**config.mk**
```make
export PLATFORM = asap7
export DESIGN_NAME = gpio_trigger_gen
export DESIGN_NICKNAME = d
export VERILOG_FILES = /design/src/rtl/gpio_trig_pkg.sv /design/src/rtl/gpio_phase_cnt.sv /design/src/rtl/gpio_trigger_gen.sv
export SDC_FILE = /design/constraint.sdc
export NUM_CORES = 1
export LEC_CHECK = 0
export ABC_AREA = 1
export BUFFER_PORTS_ARGS = -buffer_cell BUFx2_ASAP7_75t_R
export CAP_MARGIN = 20
export CORE_ASPECT_RATIO = 1.75
export CORE_MARGIN = 2
export CORE_UTILIZATION = 50
export CORNER = TC
export DETAILED_ROUTE_END_ITERATION = 8
export MAX_ROUTING_LAYER = M5
export PLACE_DENSITY = 0.72
export SLEW_MARGIN = 20
export SYNTH_ARGS = -nofsm -noshare
export SYNTH_HDL_FRONTEND = slang
export SYNTH_SLANG_ARGS = --single-unit
```
**constraint.sdc**
```tcl
# times in ps, capacitances in fF
create_clock -name sys_clk_i -period 502 [get_ports sys_clk_i]
set_input_delay 25.1 -clock sys_clk_i [delete_from_list [all_inputs] [get_ports sys_clk_i]]
set_output_delay 25.1 -clock sys_clk_i [all_outputs]
set_load 1 [all_outputs]
```
**src/rtl/gpio_trig_pkg.sv**
```systemverilog
// Shared types and defaults for the GPIO trigger sequencer.
// Latency: n/a (types and constants only).
// Backpressure: n/a.
package gpio_trig_pkg;

  // Default counter widths: phase/config counters and repeat/pulse counters
  localparam int unsigned DEF_CNT_W = 32;
  localparam int unsigned DEF_REP_W = 16;

  // Sequencer phases: waiting for start, initial delay, trigger high, trigger low
  typedef enum logic [1:0] {
    IDLE  = 2'd0,
    DELAY = 2'd1,
    HIGH  = 2'd2,
    LOW   = 2'd3
  } trig_state_e;

endpackage

```
**src/rtl/gpio_phase_cnt.sv**
```systemverilog
// Loadable down-counter timing one sequencer phase; 'last' marks the final cycle.
// Latency: load takes effect on the next edge; 'last' is decoded from the register.
// Backpressure: none; 'dec' only advances while nonzero, so it idles at 0.
module gpio_phase_cnt
  import gpio_trig_pkg::*;
#(
  parameter int CNT_W = DEF_CNT_W
) (
  input  logic             sys_clk_i,
  input  logic             rst_n_i,
  input  logic             load,
  input  logic [CNT_W-1:0] load_val,
  input  logic             dec,
  output logic             last
);

  logic [CNT_W-1:0] cnt_q;

  // Load wins over decrement; decrement saturates at zero
  always_ff @(posedge sys_clk_i) begin
    if (!rst_n_i) begin
      cnt_q <= '0;
    end else if (load) begin
      cnt_q <= load_val;
    end else if (dec && (cnt_q != '0)) begin
      cnt_q <= cnt_q - CNT_W'(1);
    end
  end

  // A phase loaded with N cycles shows 'last' during its Nth cycle, so the
  // owner can switch phase on the following edge with no dead cycle.
  assign last = (cnt_q == CNT_W'(1));

endmodule

```
**src/rtl/gpio_trigger_gen.sv**
```systemverilog
// Trigger sequencer: after start, waits a delay then emits width/period/repeat pulses.
// Latency: busy rises one edge after an accepted start; trigger rises delay edges after busy.
// Backpressure: none; start outside IDLE is dropped, abort returns to IDLE on the next edge.
module gpio_trigger_gen
  import gpio_trig_pkg::*;
#(
  parameter int CNT_W = DEF_CNT_W,
  parameter int REP_W = DEF_REP_W
) (
  input  logic             sys_clk_i,
  input  logic             rst_n_i,
  input  logic             start_i,
  input  logic             abort_i,
  input  logic [CNT_W-1:0] cfg_delay_i,
  input  logic [CNT_W-1:0] cfg_width_i,
  input  logic [CNT_W-1:0] cfg_period_i,
  input  logic [REP_W-1:0] cfg_repeat_i,
  output logic             gpio_start_trigger_o,
  output logic             busy_o,
  output logic             done_o,
  output logic             cfg_err_o,
  output logic [REP_W-1:0] pulse_cnt_o
);

  trig_state_e      state_q;

  // Latched run configuration. The delay is consumed directly by the phase
  // counter at start, so only width, low time and repeat are held.
  logic [CNT_W-1:0] width_q;
  logic [CNT_W-1:0] low_q;
  logic [REP_W-1:0] rep_q;

  logic             cfg_bad;
  logic             start_ok;
  logic [REP_W-1:0] pulse_cnt_nxt;
  logic             last_pulse;

  logic             ph_load;
  logic             ph_dec;
  logic [CNT_W-1:0] ph_val;
  logic             ph_last;

  // A zero-width pulse or a period with no low time cannot be generated
  assign cfg_bad       = (cfg_width_i == '0) || (cfg_period_i <= cfg_width_i);
  assign start_ok      = start_i && !cfg_bad;

  // Pulse count after the current high phase ends; repeat of 0 never terminates
  assign pulse_cnt_nxt = pulse_cnt_o + REP_W'(1);
  assign last_pulse    = (rep_q != '0) && (pulse_cnt_nxt == rep_q);

  // One counter times every phase; reload it with the next phase length as each phase ends
  always_comb begin
    ph_load = 1'b0;
    ph_dec  = 1'b0;
    ph_val  = '0;
    if (!abort_i) begin
      case (state_q)
        IDLE: begin
          if (start_ok) begin
            ph_load = 1'b1;
            ph_val  = (cfg_delay_i != '0) ? cfg_delay_i : cfg_width_i;
          end
        end
        DELAY: begin
          if (ph_last) begin
            ph_load = 1'b1;
            ph_val  = width_q;
          end else begin
            ph_dec  = 1'b1;
          end
        end
        HIGH: begin
          if (ph_last) begin
            ph_load = !last_pulse;
            ph_val  = low_q;
          end else begin
            ph_dec  = 1'b1;
          end
        end
        LOW: begin
          if (ph_last) begin
            ph_load = 1'b1;
            ph_val  = width_q;
          end else begin
            ph_dec  = 1'b1;
          end
        end
        default: begin
          ph_load = 1'b0;
        end
      endcase
    end
  end

  gpio_phase_cnt #(
    .CNT_W (CNT_W)
  ) u_phase_cnt (
    .sys_clk_i (sys_clk_i),
    .rst_n_i   (rst_n_i),
    .load      (ph_load),
    .load_val  (ph_val),
    .dec       (ph_dec),
    .last      (ph_last)
  );

  // Sequencer FSM with registered trigger, status and pulse count outputs
  always_ff @(posedge sys_clk_i) begin
    if (!rst_n_i) begin
      state_q              <= IDLE;
      width_q              <= '0;
      low_q                <= '0;
      rep_q                <= '0;
      gpio_start_trigger_o <= 1'b0;
      busy_o               <= 1'b0;
      done_o               <= 1'b0;
      cfg_err_o            <= 1'b0;
      pulse_cnt_o          <= '0;
    end else begin
      done_o    <= 1'b0;
      cfg_err_o <= 1'b0;
      if (abort_i) begin
        // Abort beats everything, including a start seen in IDLE; count is kept
        state_q              <= IDLE;
        gpio_start_trigger_o <= 1'b0;
        busy_o               <= 1'b0;
      end else begin
        case (state_q)
          IDLE: begin
            if (start_i) begin
              if (cfg_bad) begin
                cfg_err_o <= 1'b1;
              end else begin
                width_q     <= cfg_width_i;
                low_q       <= cfg_period_i - cfg_width_i;
                rep_q       <= cfg_repeat_i;
                pulse_cnt_o <= '0;
                busy_o      <= 1'b1;
                if (cfg_delay_i != '0) begin
                  state_q <= DELAY;
                end else begin
                  state_q              <= HIGH;
                  gpio_start_trigger_o <= 1'b1;
                end
              end
            end
          end
          DELAY: begin
            if (ph_last) begin
              state_q              <= HIGH;
              gpio_start_trigger_o <= 1'b1;
            end
          end
          HIGH: begin
            if (ph_last) begin
              pulse_cnt_o          <= pulse_cnt_nxt;
              gpio_start_trigger_o <= 1'b0;
              if (last_pulse) begin
                // Final pulse has no trailing low phase
                state_q <= IDLE;
                busy_o  <= 1'b0;
                done_o  <= 1'b1;
              end else begin
                state_q <= LOW;
              end
            end
          end
          LOW: begin
            if (ph_last) begin
              state_q              <= HIGH;
              gpio_start_trigger_o <= 1'b1;
            end
          end
          default: begin
            state_q <= IDLE;
          end
        endcase
      end
    end
  end

endmodule

```
==> metrics, run 1 <==
Synth cell types 38; Yosys reg bits roughly 130; Worst Path Required about 560 ps; routed length per instance roughly 2.2 µm; htree depth 4; # fillers about 1700; reg2reg setup slack between 40 and 50 ps; gpl congestion between 0.6 and 0.7; final setup violation count 0; grt ovf 0; top post-synthesis cells by area DFFHQNx1 (25%), AOI21x1 (11%), NAND2x1 (8.4%); CTS root buf BUFx8; first-pass GRT wire length ~6000 µm; most frequent cells in the layout BUFx2 (207), INVx1 (167), NAND2x1 (152), AOI21x1 (152), AO21x1 (135); Yosys top cell area share ~25%; max-cap viol count 0; ys async rst share 0%; die area slightly below 500 µm²; RSZ-0062 raised after global routing false; Longest Clk Path Bufs 2; R2R cell count 14; largest net degree at the start of global routing 53; layout cell share with drive strength beyond 1 between 30% and 40%; number of synthesis warnings 1; Slew @ Worst Pin 199 ps; I/O pin count between 100 and 150; endpoint class of the critical path register; port bufs ~140; row count 86; total negative setup slack 0 ps; # nets final roughly 1700; First-pass DRT Iterations 4; Final ANT Viol Nets 0; ANT cells 0; Post-Syn Area per Cell roughly 0.12 µm²; Mapped Cells 1369; Clk Latency, worst-skew pair just over 80 ps; HPWL after detailed placement 3110 µm; register area share after synthesis 24.6%; GRT Total Usage 12.8%; Worst Setup Start Kind register; Syn Nets roughly 1500; area grow syn2layout 15.9%; total number of vias 12059; relative slew slack about 38%; hold_ws ~1.4 ps; post-route minimum period 458 ps; worst hold path depth 3; status finished, final reports clean; core area between 300 and 400 µm²; crit path max fanout 29; commonest non-fill, non-tap cell in the layout BUFx2; Max IR drop VDD about 0.0033 V; Iteration-0 DRC Markers ~190; width of the die ~17 µm; LEAKAGE about 160 nW; routed wire length ~4000 µm; via-per-instance ratio 6.92; CTS Buf Count 17; Clock transition at path regs 13 ps; Vert. Die Dim ~28 µm; period utilization 91.3%; PD cells between 6000 and 7000 nW/µm²; Post-CTS Repair Setup Buffers 0; DRC Markers 0; Hold Vio Cnt, Final 0; Most used DFF post-synth DFFHQNx1; vias in the first global route 11821; fmax around 2200 MHz; Initial Utilization between 50% and 60%; Hold Crit Class input port to register; Layout Utilization 59.3%; Mapped Area 159 µm²; Critical Path AT between 500 and 600 ps; Setup Skew 9.20 ps; CTS tree built; Slew Viols, Final 0; clock sink count 134; critical path type register to register; Yosys top cell by area DFFHQNx1
-- cell type report --
type / instances / area [µm²] / share of cell area [%]
tap: 172 / 5.02 / 2.72
sequential: 134 / 39.1 / 21.2
multi-input combinational: 1004 / 107 / 58.0
inverter: 172 / 7.61 / 4.13
clock buffer: 25 / 7.06 / 3.83
clock inverter: 7 / 0.787 / 0.427
timing repair buffer: 229 / 17.8 / 9.64
-- cell usage after synthesis, drive strengths merged, types with 3 or more instances --
cell and number:
AO21 135, OAI22 19, AND2 79, NOR3 9, OA211 25, INV 172
AOI21 152, XOR2 59, OAI21 55, BUF 59, OR3 12, AND4 13
OR4 15, AND3 28, AOI22 3, NAND3 11, OA21 51, NAND2 153
OA22 11, NOR2 129, DFFHQN 134, XNOR2 38
-- power by group --
part / switching [W] / leakage (nW) / total (W) / internal, W
clock network: 0.000155 / 11.7 / 0.000457 / 0.000301
logic: 0.000192 / 119 / 0.000363 / 0.000171
registers: 0.0000214 / 29.8 / 0.000372 / 0.000351
total: 0.000368 / 161 / 0.00119 / 0.000823
-- final timing paths --
check,start,to
setup / recovery,pulse_cnt_o[1],u_phase_cnt.cnt_q[3]
hold / removal,cfg_width_i[19],width_q[19]
setup reg to reg,pulse_cnt_o[1],u_phase_cnt.cnt_q[3]
hold reg to reg,width_q[25],width_q[25]
-- cells by family (layout without fill, tap and decap cells) --
family	after synthesis	count (layout)	share of synthesized area, %
AO/OA/AOI/OAI	453	453	30.9
XOR/XNOR	97	97	9.81
adder cells (fa/ha/maj)	3	3	0.293
buffers and inverters	231	433	8.13
flip-flops	134	134	24.6
AND/OR/NAND/NOR	451	451	26.2
-- metrics by stage --
stage	setup WS (ps)	instances	cell area, µm²	power (W)
2_1_floorplan	86.1	1369	159	0.000677
3_3_place_gp	54.3	1639	171	0.000731
3_5_place_dp	50.6	1639	171	0.000733
4_1_cts	49.5	1742	184	0.00119
5_1_grt	28.0	1743	184	0.00122
6_report	43.8	1743	184	0.00119
-- worst max-delay path, stage by stage, from the launching register on --
cell and delay [ps]:
DFFHQNx1 74, NOR2x2 30, NAND2x2 24, NOR2x2 27
AND3x1 40, XOR2x2 34, XOR2x1 31, NAND3x1 29
INVx2 13, AOI21x1 14, OAI21x1 18, BUFx6f 37
NAND2x1 25, AOI21x1 13, NOR2x1 14
-- layer usage --
layer | GRT usage (%) | wire length (µm)
M2 | 18.8 | 1300
M3 | 22.7 | 2140
M4 | 2.34 | 318
M5 | 3.20 | 145
M6 | - | 0
M7 | - | 0
-- what timing repair did --
| action | 4_1_cts | 5_1_grt |
|---|---|---|
| endpoints found under the hold margin | 53 | 1 |
| hold buffers | 71 | 1 |
| resized for setup | 0 | 0 |
-- registers in the layout (all words and copies together), names as in the netlist --
signal                flops
busy_o                    1
cfg_err_o                 1
done_o                    1
gpio_start_trigger_o      1
low_q                    32
pulse_cnt_o              16
rep_q                    16
state_q                   2
u_phase_cnt.cnt_q        32
width_q                  32
No activity file was read; power rests on OpenSTA's default activity.
==> inputs of run 2 (changes only) <==
--- a/config.mk
+++ b/config.mk
@@ -10,11 +10,12 @@
 export CAP_MARGIN = 20
 export CORE_ASPECT_RATIO = 1.75
 export CORE_MARGIN = 2
-export CORE_UTILIZATION = 50
+export CORE_UTILIZATION = 29
 export CORNER = TC
 export DETAILED_ROUTE_END_ITERATION = 8
+export GPL_ROUTABILITY_DRIVEN = 0
 export MAX_ROUTING_LAYER = M5
-export PLACE_DENSITY = 0.72
+export PLACE_DENSITY = 0.48
 export SLEW_MARGIN = 20
 export SYNTH_ARGS = -nofsm -noshare
 export SYNTH_HDL_FRONTEND = slang
==> run 2 against run 1 <==
Sequential share of layout area decreased by 0.47 points. Routed wire length increased by 12%. Global-route usage decreased by 3.9 points. Final cell count increased by 4.1%. Die area increased by 57%. Via count decreased by 1.4%. Largest power group unchanged. Highest routed layer unchanged. Register-to-register slack got worse by 4 ps. Sequential power about the same. Setup slack got worse by 3.7 ps.
==> metrics, run 2 (synthesis results as in run 1) <==
status finished, final reports clean; CTS Buf Count 17 (unchanged); pre-CTS WS 21.2 ps (-29.4 ps); Worst Hold Launch rst_n_i; area grow syn2layout 18.6%; Initial Utilization 29.3% (-22 points); cts hold-fix bufs 84 (+18%); PD cells 6690 nW/µm² (+3.4%); final setup violation count 0 (unchanged); Longest Clk Path Bufs 2 (unchanged); DRC Markers 0 (unchanged); clock sink count 134 (unchanged); Resized cells post-CTS 0 (unchanged); Cells after DPL 1695 (+3.4%); vias in the first global route 11791 (-0.25%); fmax 2170 MHz (-0.80%); reg2reg setup slack 40 ps (-4 ps); GRT Total Usage 8.90% (-3.9 points); Layout Utilization 34.8% (-24 points); First-pass DRT Iterations 2 (-2); CTS root buf BUFx8; routed wire length 4350 µm (+12%); Post-CTS Repair Setup Buffers 0 (unchanged); Worst Path Required 567 ps (+3 ps); Critical Path AT 527 ps (+7 ps); CTS tree built; largest net degree at the start of global routing 53 (unchanged); Final ANT Viol Nets 0 (unchanged); htree depth 4 (unchanged); LEAKAGE 164 nW (+2.3%); Max IR drop VDD 0.00301 V (-8.2%); grt ovf 0 (unchanged); first-pass GRT wire length 6520 µm (+8.1%); commonest non-fill, non-tap cell in the layout BUFx2; core area 542 µm² (+74%); total number of vias 11885 (-1.4%); period utilization 92.0% (+0.73 points); RSZ-0062 raised after global routing false; Hold Vio Cnt, Final 0 (unchanged); post-route cell area 188 µm² (+2.3%); M3 WL 2460 µm (+15%); width of the die 21.7 µm (+24%); post-route setup slack 40.2 ps (-3.67 ps); post-route minimum period 462 ps (+3.67 ps); # fillers 2705 (+56%); most frequent cells in the layout BUFx2 (220), INVx1 (167), NAND2x1 (152), AOI21x1 (152), AO21x1 (135); critical path type register to register; r2r startpoint pulse_cnt_o[1]; Vert. Die Dim 35.0 µm (+27%); Largest regs low_q x32, u_phase_cnt.cnt_q x32, width_q x32; WL M4 195 µm (-39%); row count 114 (+33%); Slew @ Worst Pin 223 ps (+23.8 ps); layout cell share with drive strength beyond 1 34.7% (+0.62 points); Layout Cells excl Fill 1814 (+4.1%); Slew Viols, Final 0 (unchanged); die area 759 µm² (+57%); ANT cells 0 (unchanged); I/O pin count 136 (unchanged); Clk Latency, worst-skew pair 82 ps (about the same); Iteration-0 DRC Markers 169 (-9.1%); Hold Crit Class input port to register; max-cap viol count 0 (unchanged); endpoint class of the critical path register; routed length per instance 2.40 µm (+7.3%); HPWL after detailed placement 3500 µm (+12%); Worst Setup Start Kind register; post-placement cell area 173 µm² (+0.89%); Setup crit start pulse_cnt_o[1]; Seq. cell area 39.1 µm² (unchanged); total negative setup slack 0 ps (unchanged); port bufs 135 (unchanged); Multi-input gate area 107 µm² (unchanged); Setup Skew 8.91 ps (-0.289 ps); via-per-instance ratio 6.55 (-5.3%); Clock transition at path regs 13 ps (about the same); WL M2 1580 µm (+22%); relative slew slack 30.3% (-7.4 points); crit path max fanout 13 (-55%); # nets final 1690 (+0.90%)
[run 2: changes by cell type in the layout (fill, tap and decap cells not counted)]
cell / delta
INVx6: +3
BUFx4f: -4
BUFx10: +3
BUFx2: +13
BUFx6f: -2
BUFx16f: +2
BUFx3: +2
INVx3: -4
BUFx24: +2
[run 2: per-stage QoR]
| stage | hold slack (ps) | total power (W) |
|---|---|---|
| 2_1_floorplan | 31.8 | 0.000677 |
| 3_3_place_gp | 52.0 | 0.000739 |
| 3_5_place_dp | 52.7 | 0.000739 |
| 4_1_cts | 0.0194 | 0.00127 |
| 5_1_grt | 0.666 | 0.00130 |
| 6_report | 2.88 | 0.00126 |
[run 2: area by class of cell]
cell class / count / share of cell area, %
flip-flops and latches: 134 / 20.7
repair buffers: 244 / 10.2
multi-input cells: 1004 / 56.8
well taps: 228 / 3.53
clock buffers: 26 / 4.29
inverters: 172 / 4.04
clock inverters: 6 / 0.449
[run 2: where the power goes]
group	total [W]	internal, W	switching, W
sequential	0.000372	0.000351	0.0000215
combinational	0.000369	0.000174	0.000194
clock	0.000520	0.000354	0.000166
[run 2: path summary, 6_finish.rpt]
path,to,depth (start not counted)
worst max register to register,u_phase_cnt.cnt_q[4],13
worst max-delay path,u_phase_cnt.cnt_q[4],13
worst min-delay path,pulse_cnt_o[1],5
worst min register to register,width_q[24],1
[run 2: per-layer routing]
layer / vias to the layer above / part of all wire, % / GRT usage [%]
M1: 4921 / - / -
M2: 6565 / 36 / 12.7
M3: 328 / 56 / 16.4
M4: 71 / 4.5 / 1.80
M5: 0 / 2.8 / 1.74
M6: 0 / 0 / -
M7: - / 0 / -
[run 2: critical path, stage by stage (launching register included)]
cell	delay, ps
DFFHQNx1	78
NOR3x1	52
NAND2x1	42
NOR2x1	22
NOR2x1	20
XNOR2x2	39
NOR2x1	19
NAND3x1	19
OAI21x1	23
AOI21x1	35
BUFx6f	38
NAND2x1	20
AOI21x1	14
NOR2x1	12
==> inputs of run 3 (changes only) <==
==> constraint.sdc (replaced) <==
# times in ps, capacitances in fF
create_clock -name sys_clk_i -period 580 [get_ports sys_clk_i]
set_input_delay 29 -clock sys_clk_i [delete_from_list [all_inputs] [get_ports sys_clk_i]]
set_output_delay 29 -clock sys_clk_i [all_outputs]
set_load 1 [all_outputs]
==> run 3 against run 2 <==
Global-route usage is 0.16 points higher. Highest routed layer unchanged. Via count increased by 0.24%. Final cell count is 1.0% lower. Largest cell class unchanged. Clock skew up 0.36 ps.
==> metrics, run 3 (synthesis results as in run 1) <==
Iteration-0 DRC Markers 158 (-6.5%); hold_ws 6.62 ps (+3.73 ps); Initial Utilization 29.3% (unchanged); via-per-instance ratio 6.64 (+1.3%); HPWL after detailed placement 3490 µm (-0.14%); WHS Endpoint width_q[19]; Max IR drop VDD 0.00250 V (-17%); cts hold-fix bufs 74 (-12%); layout cell share with drive strength beyond 1 34.0% (-0.79 points); port bufs 135 (unchanged); routed length per instance 2.47 µm (+2.8%); max-cap viol count 0 (unchanged); vias in the first global route 11743 (-0.41%); Clk Latency, worst-skew pair 82 ps (about the same); # fillers 2701 (-0.15%); Resized cells post-CTS 0 (unchanged); GRT Total Usage 9.06% (+0.16 points); first-pass GRT wire length 6590 µm (+1.1%); CTS tree built; Longest Clk Path Bufs 2 (unchanged); Crit Reg-Reg Endpoint u_phase_cnt.cnt_q[0]; die area 759 µm² (unchanged); First-pass DRT Iterations 4 (+2); core area 542 µm² (unchanged); Largest regs low_q x32, u_phase_cnt.cnt_q x32, width_q x32; total number of vias 11913 (+0.24%); WL M4 211 µm (+8.2%); crit path max fanout 29 (+16); Vert. Die Dim 35.0 µm (unchanged); Post-CTS Repair Setup Buffers 0 (unchanged); I/O pin count 136 (unchanged); critical path type register to register; final setup violation count 0 (unchanged); commonest non-fill, non-tap cell in the layout BUFx2; r2r startpoint pulse_cnt_o[0]; clock sink count 134 (unchanged); Final ANT Viol Nets 0 (unchanged); DRC Markers 0 (unchanged); period utilization 87.6% (-4.4 points); grt ovf 0 (unchanged); Worst Hold Launch cfg_width_i[19]; Worst Setup Start Kind register; Slew @ Worst Pin 175 ps (-47.8 ps); # nets final 1672 (-1.1%); Setup Skew 9.27 ps (+0.356 ps); Worst Path Required 640 ps (+73 ps); CTS Buf Count 17 (unchanged); htree depth 4 (unchanged); most frequent cells in the layout BUFx2 (209), INVx1 (167), NAND2x1 (152), AOI21x1 (152), AO21x1 (135); M3 WL 2510 µm (+2.3%); worst hold path depth 3 (-2); WL M2 1590 µm (+0.70%); row count 114 (unchanged); endpoint class of the critical path register; area grow syn2layout 16.6%; PD cells 5680 nW/µm² (-15%); post-route minimum period 508 ps (+46.5 ps); reg2reg setup slack 72 ps (+31 ps); relative slew slack 45.2% (+15 points); Critical Path AT 568 ps (+41 ps); RSZ-0062 raised after global routing false; largest net degree at the start of global routing 72 (+36%); Clock transition at path regs 14 ps (about the same); total negative setup slack 0 ps (unchanged); fmax 1970 MHz (-9.1%); Slew Viols, Final 0 (unchanged); Hold Vio Cnt, Final 0 (unchanged); ANT cells 0 (unchanged); routed wire length 4430 µm (+1.7%); R2R cell count 13 (unchanged); Final Total Pwr 0.00105 W (-16%); status finished, final reports clean; CTS root buf BUFx8; Hold Crit Class input port to register; width of the die 21.7 µm (unchanged); LEAKAGE 159 nW (-3.3%)
-- run 3: changes by cell type in the layout (fill, tap and decap cells not counted) --
cell and change:
BUFx4f +1, INVx3 +1, INVx5 +1, BUFx3 +2, BUFx16f -2, BUFx24 -2, BUFx6f -6, INVx6 -3
BUFx2 -11
-- run 3: power breakdown --
group / internal (W) / switching [W] / leakage [nW]
Clock: 0.000279 / 0.000138 / 12.4
Combinational: 0.000146 / 0.000167 / 117
Sequential: 0.000304 / 0.0000188 / 29.8
Total: 0.000730 / 0.000324 / 159
-- run 3: final cells by class --
type | count | area (µm²) | area share, %
Timing Repair Buffer | 226 | 16.9 | 9.11
Clock inverter | 5 | 0.671 | 0.362
Multi-Input combinational cell | 1004 | 107 | 57.7
Inverter | 172 | 7.61 | 4.11
Sequential cell | 134 | 39.1 | 21.1
Clock buffer | 26 | 7.52 | 4.06
Tap cell | 228 | 6.65 | 3.59
-- run 3: metrics by stage --
stage | std cells | setup WS [ps] | utilization, % | cell area, µm²
floorplan | 1369 | 164 | - | 159
global placement | 1690 | 73.9 | 31.7 | 172
global route | 1795 | 49.7 | 34.2 | 185
finish | 1795 | 71.6 | 34.2 | 185
detailed placement | 1690 | 72.9 | 31.7 | 172
CTS | 1795 | 71.6 | 34.2 | 185
-- run 3: worst max path at each step --
stage	start	to	slack (ps)	cells past startpoint
2_1_floorplan	pulse_cnt_o[1]	u_phase_cnt.cnt_q[11]	164	14
5_1_grt	pulse_cnt_o[0]	u_phase_cnt.cnt_q[1]	50	15
3_5_place_dp	pulse_cnt_o[0]	u_phase_cnt.cnt_q[1]	73	14
4_1_cts	pulse_cnt_o[0]	u_phase_cnt.cnt_q[1]	72	14
3_3_place_gp	pulse_cnt_o[0]	u_phase_cnt.cnt_q[1]	74	14
6_report	pulse_cnt_o[0]	u_phase_cnt.cnt_q[0]	72	13
-- run 3: worst max-delay path, cell delays in order (launching register included) --
cell,delay (ps)
DFFHQNx1,89
NOR2x2,39
NAND2x2,32
NOR2x2,30
AND3x1,31
XOR2x2,34
XOR2x1,31
NAND3x1,31
INVx2,13
AOI21x1,14
OAI21x1,14
BUFx3,54
AO21x1,41
AOI21x1,13
-- run 3: routing by layer --
layer,vias to the layer above,track usage [%],part of all wire (%)
M7,-,-,0
M1,4885,-,-
M6,0,-,0
M2,6605,13.1,36
M3,347,16.8,57
M4,76,1.72,4.8
M5,0,1.67,2.6
